**src/rtl/ofm_reader.sv**
```systemverilog
// Drains N OFM words from a BRAM with one-cycle read latency onto a valid/ready stream.
// Optional OFM_READER_CLEAR_EN adds a trailing clear-write per read so the OFM starts at zero for the next layer.
module ofm_reader #(
  parameter  int FM_SIZE     = 4,
  parameter  int KERNEL_SIZE = 3,
  parameter  int PADDING     = 0,
  parameter  int STRIDE      = 1,
  parameter  int DATA_WIDTH  = 48,
  localparam int OUT_SIZE    = ((FM_SIZE - KERNEL_SIZE + 2*PADDING) / STRIDE) + 1,
  localparam int AW          = $clog2(OUT_SIZE**2) + 1
) (
  input  logic                  i_clk,
  input  logic                  i_rst,
  input  logic                  i_start,
  input  logic [AW-1:0]         i_count,
  output logic                  o_ofm_r_en,
  output logic [AW-1:0]         o_ofm_r_addr,
  input  logic [DATA_WIDTH-1:0] i_ofm_data,
  output logic                  o_tvalid,
  input  logic                  i_tready,
  output logic [DATA_WIDTH-1:0] o_tdata,
  output logic                  o_tlast,
  output logic                  o_busy,
  output logic                  o_done
`ifdef OFM_READER_CLEAR_EN
  ,
  output logic                  o_ofm_w_en,
  output logic [AW-1:0]         o_ofm_w_addr
`endif
);

  localparam logic [AW-1:0] TOTAL = AW'(OUT_SIZE * OUT_SIZE);

  typedef enum logic [1:0] {
    IDLE,
    DRAIN,
    FLUSH,
    DONE
  } state_e;

  state_e          state_q, state_d;
  logic [AW-1:0]   n_q, n_d;
  logic [AW-1:0]   rd_ptr_q, rd_ptr_d;
  logic [AW-1:0]   n_clamped;
  logic            inflight_q;
  logic            inflight_last_q;

  logic [DATA_WIDTH-1:0] fifo_data_q [2];
  logic                  fifo_last_q [2];
  logic                  fifo_wp_q;
  logic                  fifo_rp_q;
  logic [1:0]            fifo_cnt_q;

  logic       push;
  logic       pop;
  logic [1:0] occ_eff;
  logic       rd_en;
  logic       rd_is_last;
  logic       head_last;

  assign n_clamped  = (i_count > TOTAL) ? TOTAL : i_count;
  assign push       = inflight_q;
  assign pop        = (fifo_cnt_q != 2'd0) && i_tready;
  assign head_last  = fifo_last_q[fifo_rp_q];

  // A beat leaving this cycle frees its slot, so a read may issue every cycle
  // while i_tready stays high without ever exceeding two words outstanding.
  assign occ_eff    = fifo_cnt_q + {1'b0, inflight_q} - {1'b0, pop};
  assign rd_en      = (state_q == DRAIN) && (rd_ptr_q != n_q) && (occ_eff < 2'd2);
  assign rd_is_last = (rd_ptr_q == n_q - AW'(1));

  always_comb begin
    state_d  = state_q;
    n_d      = n_q;
    rd_ptr_d = rd_ptr_q;
    o_busy   = 1'b0;
    o_done   = 1'b0;
    unique case (state_q)
      IDLE: begin
        if (i_start) begin
          n_d      = n_clamped;
          rd_ptr_d = '0;
          state_d  = (n_clamped == '0) ? DONE : DRAIN;
        end
      end
      DRAIN: begin
        o_busy = 1'b1;
        if (rd_en) begin
          rd_ptr_d = rd_ptr_q + AW'(1);
          if (rd_is_last) state_d = FLUSH;
        end
      end
      FLUSH: begin
        o_busy = 1'b1;
        if (pop && head_last) state_d = DONE;
      end
      DONE: begin
        o_done  = 1'b1;
        state_d = IDLE;
      end
      default: state_d = IDLE;
    endcase
  end

  always_ff @(posedge i_clk or negedge i_rst) begin
    if (!i_rst) begin
      state_q  <= IDLE;
      n_q      <= '0;
      rd_ptr_q <= '0;
    end else begin
      state_q  <= state_d;
      n_q      <= n_d;
      rd_ptr_q <= rd_ptr_d;
    end
  end

  always_ff @(posedge i_clk or negedge i_rst) begin
    if (!i_rst) begin
      inflight_q      <= 1'b0;
      inflight_last_q <= 1'b0;
      fifo_data_q[0]  <= '0;
      fifo_data_q[1]  <= '0;
      fifo_last_q[0]  <= 1'b0;
      fifo_last_q[1]  <= 1'b0;
      fifo_wp_q       <= 1'b0;
      fifo_rp_q       <= 1'b0;
      fifo_cnt_q      <= 2'd0;
    end else begin
      inflight_q      <= rd_en;
      inflight_last_q <= rd_en && rd_is_last;
      if (push) begin
        fifo_data_q[fifo_wp_q] <= i_ofm_data;
        fifo_last_q[fifo_wp_q] <= inflight_last_q;
        fifo_wp_q              <= ~fifo_wp_q;
      end
      if (pop) fifo_rp_q <= ~fifo_rp_q;
      fifo_cnt_q <= fifo_cnt_q + {1'b0, push} - {1'b0, pop};
    end
  end

  assign o_ofm_r_en   = rd_en;
  assign o_ofm_r_addr = rd_ptr_q;
  assign o_tvalid     = (fifo_cnt_q != 2'd0);
  assign o_tdata      = fifo_data_q[fifo_rp_q];
  assign o_tlast      = o_tvalid && head_last;

`ifdef OFM_READER_CLEAR_EN
  // Write data is tied to zero at the top level; this only supplies strobe and address.
  logic          w_en_q;
  logic [AW-1:0] w_addr_q;

  always_ff @(posedge i_clk or negedge i_rst) begin
    if (!i_rst) begin
      w_en_q   <= 1'b0;
      w_addr_q <= '0;
    end else begin
      w_en_q   <= rd_en;
      w_addr_q <= rd_ptr_q;
    end
  end

  assign o_ofm_w_en   = w_en_q;
  assign o_ofm_w_addr = w_addr_q;
`endif

endmodule

```
**config.mk**
```make
export PLATFORM = ihp-sg13g2
export DESIGN_NAME = ofm_reader
export DESIGN_NICKNAME = d
export VERILOG_FILES = /design/src/rtl/ofm_reader.sv
export SDC_FILE = /design/constraint.sdc
export NUM_CORES = 1
export LEC_CHECK = 0
export BUFFER_PORTS_ARGS = -buffer_cell sg13g2_buf_4
export CORE_MARGIN = 24
export CORE_UTILIZATION = 59
export CTS_CLUSTER_SIZE = 6
export DETAILED_ROUTE_END_ITERATION = 10
export PLACE_DENSITY = 0.93
export SYNTH_ARGS = -nofsm -noshare
export SYNTH_HDL_FRONTEND = slang
export SYNTH_SLANG_ARGS = --single-unit
```
**constraint.sdc**
```tcl
create_clock -name i_clk -period 1.81 [get_ports i_clk]
set_input_delay 0.362 -clock i_clk [delete_from_list [all_inputs] [get_ports i_clk]]
set_output_delay 0.362 -clock i_clk [all_outputs]
set_load 0.05 [all_outputs]
```
==> flow_summary.ini, run 1 <==
[outcome]
status = complete, but fails checks
violations = max-fanout violations

[floorplanning]
num_rows = 32
die_area_um2 = 29700
initial_core_util_pct = 60.8
die_h_um = 172
ioPinCount = 111
tap_cells = 0
core_area_um2 = 15000
die_x_um = 172

[placed_design]
placed_area_um2 = 10800
dp_hpwl_um = 13400
port_buffers = 110
place_congestion = 0.507

[setup_path]
max_stage_delay_ns = 0.30
cp-end-kind = output pin
path_delay_family = buffers and inverters
arrival_ns = 1.33
path_cells = buf_8, buf_1, mux2_1, buf_4
crit_buf_inv = 3
cp_max_fo = 8
critPathKind = reg -> out
required_ns = 1.45
critPathLaunchType = register
cp_slowest_cell = dfrbpq_1

[synthesis]
muxShareOfSynthArea_pct = 29.9
syn_area_um2 = 9110
synthTopCellsByCount = mux2_1, dfrbpq_1, buf_1
synth_top_flop_cell = dfrbpq_1
synth_xor_area_share_pct = 1.27
synth_seq_area_share_pct = 60.2
synth_cell_types = 29
yosysMostFrequentCell = mux2_1
ys_ff_latch = 112
synth_compound_area_share_pct = 1.59
netlist_instances = 350
synth_comb_area_leader = multiplexers
synth_nets = 405
syn_avg_cell_area_um2 = 26.0
synth_area_leaders = dfrbpq_1, mux2_1, buf_1, buf_2, xor2_1
yosys.area.top_type = dfrbpq_1
synthSimpleGateAreaFrac_pct = 4.08
ys_warn_count = 1
synth_top_area_share_pct = 60.2

[route]
drcViolationCount = 0
dr.pass1.iters = 4
route.metal3.wl_um = 6960
ant_nets = 0
detail_route.iter0.violations = 101
via_count = 3143
metal2_length_um = 9530
wl_per_cell_um = 33.3
viasPerCell = 6.26
wl_metal4_um = 201
routed_wirelength_um = 16700

[sta]
timing.final.crit_share_pct = 93.6
finalCriticalPeriod_ns = 1.69
tns_ns = 0
fmax_mhz = 590
drv_fanout = 1
worst_pin_slew_ns = 0.282
drv_slew = 0
hold_violations = 0
slew_headroom_pct = 88.8
clock-skew-final_ns = 0.00367
rsz0062_at_grt = false
setup_viol = 0

[grt]
grt_pass1_wl_um = 25700
gr-usage-metal2_pct = 20.7
antenna_found_initial = 0
busiest_layer = Metal2
grt_overflow_total = 0
grt_util_metal4_pct = 0
grt_pass1_vias = 3551
track_usage_pct = 7.83
grt_use_metal3_pct = 11.6
grt_max_degree = 17

[cts]
numClockSinks = 112
root_buffer = buf_4
cts_buffers = 17
cts_hold_buf = 0
clkTransAtPathRegs_ns = 0.04
cts_tree = built
worstSkewPairLatency_ns = 0.33
cts_resized = 0
clk_path_buf_depth = 2
postCtsSetupBuffers = 0
cts_max_level = 4

[finish]
drive_gt1_share_pct = 27.7
final_nets = 559
final_area_um2 = 11200
area_growth_pct = 23.4
num_antenna_cells = 0

[min_path]
hold_class = in -> reg

[flow_run]
drv_cap = 0
metrics by stage:
step | utilization [%] | std cells | hold WS, ns | setup WS (ns)
after floorplan | - | 350 | 0.259 | 0.330
after global placement | 72.4 | 485 | 0.271 | 0.478
after detailed placement | 72.4 | 485 | 0.278 | 0.450
after CTS | 75.0 | 502 | 0.194 | 0.0752
after global routing | 75.0 | 502 | 0.189 | 0.00538
final | 75.0 | 502 | 0.207 | 0.115
sequential cells by signal (all words and copies together) (netlist names):
name and flops:
fifo_cnt_q 2, fifo_data_q 96, fifo_last_q 2, fifo_rp_q 1
fifo_wp_q 1, inflight_last_q 1, inflight_q 1, n_q 3
o_ofm_r_addr 3, state_q 2
worst paths after layout:
| path | depth (start not counted) | slack, ns | startpoint | end |
|---|---|---|---|---|
| max | 4 | 0.12 | fifo_rp_q | o_tdata[43] |
| min | 3 | 0.21 | i_count[0] | n_q[0] |
| max reg2reg | 4 | 0.59 | inflight_q | fifo_data_q[66] |
| min reg2reg | 1 | 0.29 | fifo_wp_q | fifo_wp_q |
| max in group asynchronous | 3 | 1.06 | i_rst | fifo_data_q[21] |
| min in group asynchronous | 2 | 0.34 | i_rst | fifo_data_q[74] |
layout make-up:
class | instances | area [um^2]
repair buffers | 157 | 1970
inverters | 7 | 38.1
clock buffers | 17 | 392
flip-flops and latches | 112 | 5490
multi-input cells | 209 | 3350
fillers | 563 | 3740
logic make-up after synthesis:
kind of cell | Yosys count
flip-flops | 112
AND/OR/NAND/NOR | 37
XOR/XNOR | 8
multiplexers | 150
AO/OA/AOI/OAI | 14
buffers and inverters | 29
placed cells by master, fill, tap and decap left out, drive strengths merged:
master  count
nor3        7
buf       174
nor2        5
dfrbpq    112
nor4        4
a22oi       1
mux2      150
xor2        5
nand2       4
nand3       1
a221oi      3
nand2b      3
and4        1
and2        3
inv         7
nor2b       4
nand4       1
xnor2       3
a21oi       3
nand3b      2
o21ai       7
or2         2
layer usage:
metal / share of wire (%) / vias to the layer above
Metal1: - / 1642
Metal2: 57 / 1442
Metal3: 42 / 55
Metal4: 1.2 / 4
Metal5: 0.042 / -
worst min-delay path: cells and delay by family:
| family | cells | cell delay (ns) |
|---|---|---|
| AND/OR/NAND/NOR | 1 | 0.04 |
| buffers and inverters | 1 | 0.06 |
| AO/OA/AOI/OAI | 1 | 0.04 |
Power of run 1 is not shown: default switching activity piles up to over one toggle a cycle in this logic, so the estimate is an artifact.
==> run 2: changes to the inputs <==
--- a/config.mk
+++ b/config.mk
@@ -7,10 +7,10 @@
 export LEC_CHECK = 0
 export BUFFER_PORTS_ARGS = -buffer_cell sg13g2_buf_4
 export CORE_MARGIN = 24
-export CORE_UTILIZATION = 59
+export CORE_UTILIZATION = 35
 export CTS_CLUSTER_SIZE = 6
 export DETAILED_ROUTE_END_ITERATION = 10
-export PLACE_DENSITY = 0.93
+export PLACE_DENSITY = 0.62
 export SYNTH_ARGS = -nofsm -noshare
 export SYNTH_HDL_FRONTEND = slang
 export SYNTH_SLANG_ARGS = --single-unit
==> flow_summary.ini, run 2 (synthesis gave the netlist of run 1 again) <==
[min_path]
min_path_cells = 3
hold_class = in -> reg

[finish]
final_common_cell = mux2_1
final_cell_mix = mux2_1, dfrbpq_1, buf_4
final_nets = 561
largest_reg_flops = 96
n_fill_cell = 1433
multiInputGateArea_um2 = 3350
area_growth_pct = 27.6
drive_gt1_share_pct = 27.8
num_antenna_cells = 0
regMostFlops = fifo_data_q
regArea_um2 = 5490

[placed_design]
port_buffers = 110
place_congestion = 0.527
dp_hpwl_um = 13400

[setup_path]
path_cells = buf_8, buf_2, mux2_1, buf_4
crit_cells = 4
arrival_ns = 1.26
max_stage_delay_ns = 0.34
required_ns = 1.45
critPathLaunchType = register
cp_slowest_cell = dfrbpq_1
cp-end-kind = output pin
cp_max_fo = 8
critPathKind = reg -> out
ff2ff_path_depth = 4
path_delay_family = buffers and inverters
crit_buf_inv = 3

[grt]
grt_pass1_wl_um = 26100
grt_pass1_vias = 3632
grt_overflow_total = 0
track_usage_pct = 5.34
grt_max_degree = 17
antenna_found_initial = 0

[cts]
cts_max_level = 4
root_buffer = buf_8
cts_hold_buf = 0
cts_buffers = 17
numClockSinks = 112
clk_path_buf_depth = 2
clkTransAtPathRegs_ns = 0.03
postCtsSetupBuffers = 0
cts_tree = built
worstSkewPairLatency_ns = 0.30
cts_resized = 0

[sta]
fmax_mhz = 616
finalCriticalPeriod_ns = 1.62
setup_viol = 0
worst_pin_slew_ns = 0.268
drv_slew = 0
clock-skew-final_ns = 0.00704
slew_headroom_pct = 89.3
timing.final.crit_share_pct = 89.7
hold_violations = 0
drv_fanout = 1
rsz0062_at_grt = false
tns_ns = 0

[floorplanning]
ioPinCount = 111
die_area_um2 = 43800
core_area_um2 = 25600
num_rows = 42
tap_cells = 0
initial_core_util_pct = 35.6
die_h_um = 209
die_x_um = 209

[route]
viasPerCell = 6.21
detail_route.iter0.violations = 116
drcViolationCount = 0
ant_nets = 0
wl_per_cell_um = 34.1
routed_wirelength_um = 17200
dr.pass1.iters = 3
via_count = 3131

[flow_run]
drv_cap = 0

[outcome]
violations = max-fanout violations
status = complete, but fails checks
[run 2: changes by cell type in the layout (fill, tap and decap cells not counted), sizes merged]
cell | previous run | this run
buf | 174 | 176
[run 2: area by class of cell]
type	instances	area share [%]
Multi-Input combinational cell	209	28.9
Timing Repair Buffer	159	17.2
Sequential cell	112	47.2
Inverter	7	0.328
Clock buffer	17	6.45
[run 2: worst paths after layout]
kind | startpoint | to | slack, ns
setup reg to reg | inflight_q | fifo_data_q[90] | 0.58
hold reg to reg | fifo_wp_q | fifo_wp_q | 0.29
setup / recovery | fifo_rp_q | o_tdata[27] | 0.19
hold / removal | i_count[0] | n_q[0] | 0.24
min in group asynchronous | i_rst | fifo_data_q[35] | 0.28
max in group asynchronous | i_rst | fifo_data_q[1] | 1.04
[run 2: per-layer routing]
metal | part of all wire, % | GRT usage [%] | routed length (um) | up-vias
Metal1 | - | - | - | 1642
Metal4 | 0.15 | 0 | 26 | 0
Metal5 | 0 | 0 | 0 | -
Metal3 | 45 | 8.74 | 7670 | 10
Metal2 | 55 | 13.1 | 9470 | 1479
[run 2: stage by stage]
stage               util (%)  cell area (um^2)  setup slack [ns]  hold slack (ns)  std cells
floorplan                  -              9110             0.330            0.259        350
global placement        42.5             10900             0.446            0.269        487
detailed placement      42.5             10900             0.409            0.282        487
CTS                     45.4             11600             0.131            0.221        504
global route            45.4             11600            0.0644            0.212        504
finish                  45.4             11600             0.187            0.239        504
[run 2: worst min-delay path, stage by stage]
cell and delay, ns:
buf_4 0.06, nand3b_1 0.04, o21ai_1 0.04
Power of run 2 is left out for the same reason.
==> run 3: changes to the inputs <==
--- a/config.mk
+++ b/config.mk
@@ -5,6 +5,7 @@
 export SDC_FILE = /design/constraint.sdc
 export NUM_CORES = 1
 export LEC_CHECK = 0
+export ABC_AREA = 1
 export BUFFER_PORTS_ARGS = -buffer_cell sg13g2_buf_4
 export CORE_MARGIN = 24
 export CORE_UTILIZATION = 35
==> flow_summary.ini, run 3 <==
[sta]
setup_viol = 0
timing.final.crit_share_pct = 92.7
worst_pin_slew_ns = 0.255
hold_violations = 0
rsz0062_at_grt = false
clock-skew-final_ns = 0.00716
drv_slew = 0
slew_headroom_pct = 89.8
drv_fanout = 1
finalCriticalPeriod_ns = 1.68
fmax_mhz = 596
tns_ns = 0

[power_and_ir_drop]
p_int_mw = 4.44
p_clk_share_pct = 38.3
sw_frac_of_total_pct = 14.3
p_seq_share_pct = 58.4
ir_worst_vdd_mv = 5.20
p_total_mw = 5.18
power.density_nw_per_um2 = 439
switching_power_mw = 0.744
p_leak_nw = 965
combPwrFrac_pct = 3.3

[grt]
grt_pass1_vias = 4213
antenna_found_initial = 0
track_usage_pct = 5.44
grt_overflow_total = 0
grt_pass1_wl_um = 27700
grt_max_degree = 17

[synthesis]
synth_nets = 578
syn_area_um2 = 9240
synth_top_area_share_pct = 59.4
synth_top_flop_cell = dfrbpq_1
netlist_instances = 523
ys_warn_count = 1
ys_ff_latch = 112
synthTopCellsByCount = nand2_1, dfrbpq_1, o21ai_1
synth_cell_types = 23
yosys.area.top_type = dfrbpq_1
syn_avg_cell_area_um2 = 17.7
synth_area_leaders = dfrbpq_1, o21ai_1, nand2_1, mux2_1, inv_1
yosysMostFrequentCell = nand2_1
synth_seq_area_share_pct = 59.4

[cts]
numClockSinks = 112
cts_hold_buf = 0
worstSkewPairLatency_ns = 0.30
cts_buffers = 17
cts_max_level = 4
postCtsSetupBuffers = 0
root_buffer = buf_8
clk_path_buf_depth = 2
cts_tree = built
clkTransAtPathRegs_ns = 0.03
cts_resized = 0

[floorplanning]
initial_core_util_pct = 35.9
die_x_um = 211
tap_cells = 0
die_h_um = 211
die_area_um2 = 44300
core_area_um2 = 25800
num_rows = 42
ioPinCount = 111

[route]
metal2_length_um = 9490
viasPerCell = 5.60
ant_nets = 0
wl_metal4_um = 46
via_count = 3827
wl_per_cell_um = 25.7
drcViolationCount = 0
detail_route.iter0.violations = 178
route.metal3.wl_um = 8030
dr.pass1.iters = 4
routed_wirelength_um = 17600

[flow_run]
drv_cap = 0

[setup_path]
max_stage_delay_ns = 0.28
cp_max_fo = 7
critPathKind = reg -> out
path_cells = buf_2, buf_1, mux2_1, buf_4
cp_slowest_cell = dfrbpq_1
path_delay_family = buffers and inverters
critPathLaunchType = register
required_ns = 1.45
crit_buf_inv = 3
cp-end-kind = output pin
arrival_ns = 1.32

[finish]
final_core_util_pct = 45.8
num_antenna_cells = 0
drive_gt1_share_pct = 21.1
layoutNonFillerInstCount = 683
final_cell_mix = nand2_1, dfrbpq_1, buf_4
area_growth_pct = 27.6
largest_reg_flops = 96
final_common_cell = nand2_1
regMostFlops = fifo_data_q
final_nets = 740

[placed_design]
port_buffers = 110
dpl.cell_count = 666
dp_hpwl_um = 14200
place_congestion = 0.522

[min_path]
hold_class = in -> reg

[outcome]
status = complete, but fails checks
violations = max-fanout violations
run 3: cell count changes after synthesis, moves of 7 or more:
cell / before / now
inv_1: 7 / 64
buf_1: 10 / 17
nand2_1: 4 / 123
nand2_2: 0 / 8
mux2_1: 150 / 48
o21ai_1: 7 / 101
run 3: cell families after synthesis:
group / count (synthesis) / synth area share, %
multiplexers: 48 / 9.42
XOR/XNOR: 7 / 1.10
AO/OA/AOI/OAI: 107 / 10.6
buffers and inverters: 96 / 6.85
flip-flops: 112 / 59.4
AND/OR/NAND/NOR: 153 / 12.7
run 3: power by group through the flow:
stage / clock [mW] / sequential [mW] / combinational, mW
4_1_cts: 2.03 / 3.03 / 0.173
3_5_place_dp: 0 / 3.05 / 0.173
5_1_grt: 2.12 / 3.03 / 0.187
2_1_floorplan: 0 / 3.05 / 0.0533
3_3_place_gp: 0 / 3.05 / 0.169
6_report: 1.99 / 3.03 / 0.170
run 3: path summary, 6_finish.rpt:
kind	cells after the start	endpoint	start	slack, ns
min in group asynchronous	2	fifo_last_q[0]	i_rst	0.47
max	4	o_tdata[14]	fifo_rp_q	0.13
max reg2reg	6	fifo_data_q[65]	inflight_q	0.64
min	3	fifo_data_q[2]	i_ofm_data[2]	0.25
min reg2reg	1	fifo_wp_q	fifo_wp_q	0.28
max in group asynchronous	3	fifo_data_q[28]	i_rst	1.01
run 3: per-layer routing:
metal | up-vias | global-route usage [%] | share of wire, %
Metal1 | 2085 | - | -
Metal2 | 1728 | 13.0 | 54
Metal3 | 14 | 9.12 | 46
Metal4 | 0 | 0 | 0.26
Metal5 | - | 0 | 0
run 3: stage by stage:
step	area, um^2	hold WS, ns	setup slack, ns
2_1_floorplan	9240	0.257	0.559
3_3_place_gp	11000	0.269	0.441
3_5_place_dp	11000	0.281	0.401
4_1_cts	11800	0.227	0.0757
5_1_grt	11800	0.217	0.00334
6_report	11800	0.248	0.131
run 3: layout make-up:
| cell class | instances | area [um^2] |
|---|---|---|
| clock buffers | 17 | 749 |
| fillers | 1513 | 14000 |
| inverters | 67 | 374 |
| multi-input cells | 315 | 3120 |
| flip-flops and latches | 112 | 5490 |
| repair buffers | 172 | 2060 |
run 3: worst reg2reg max path, stage by stage, from the launching register on:
cell      delay (ns)
dfrbpq_1        0.24
nand2b_1        0.13
buf_1           0.19
buf_1           0.16
buf_1           0.19
nand2_1         0.08
o21ai_1         0.04
No activity file was read; power rests on OpenSTA's default activity.
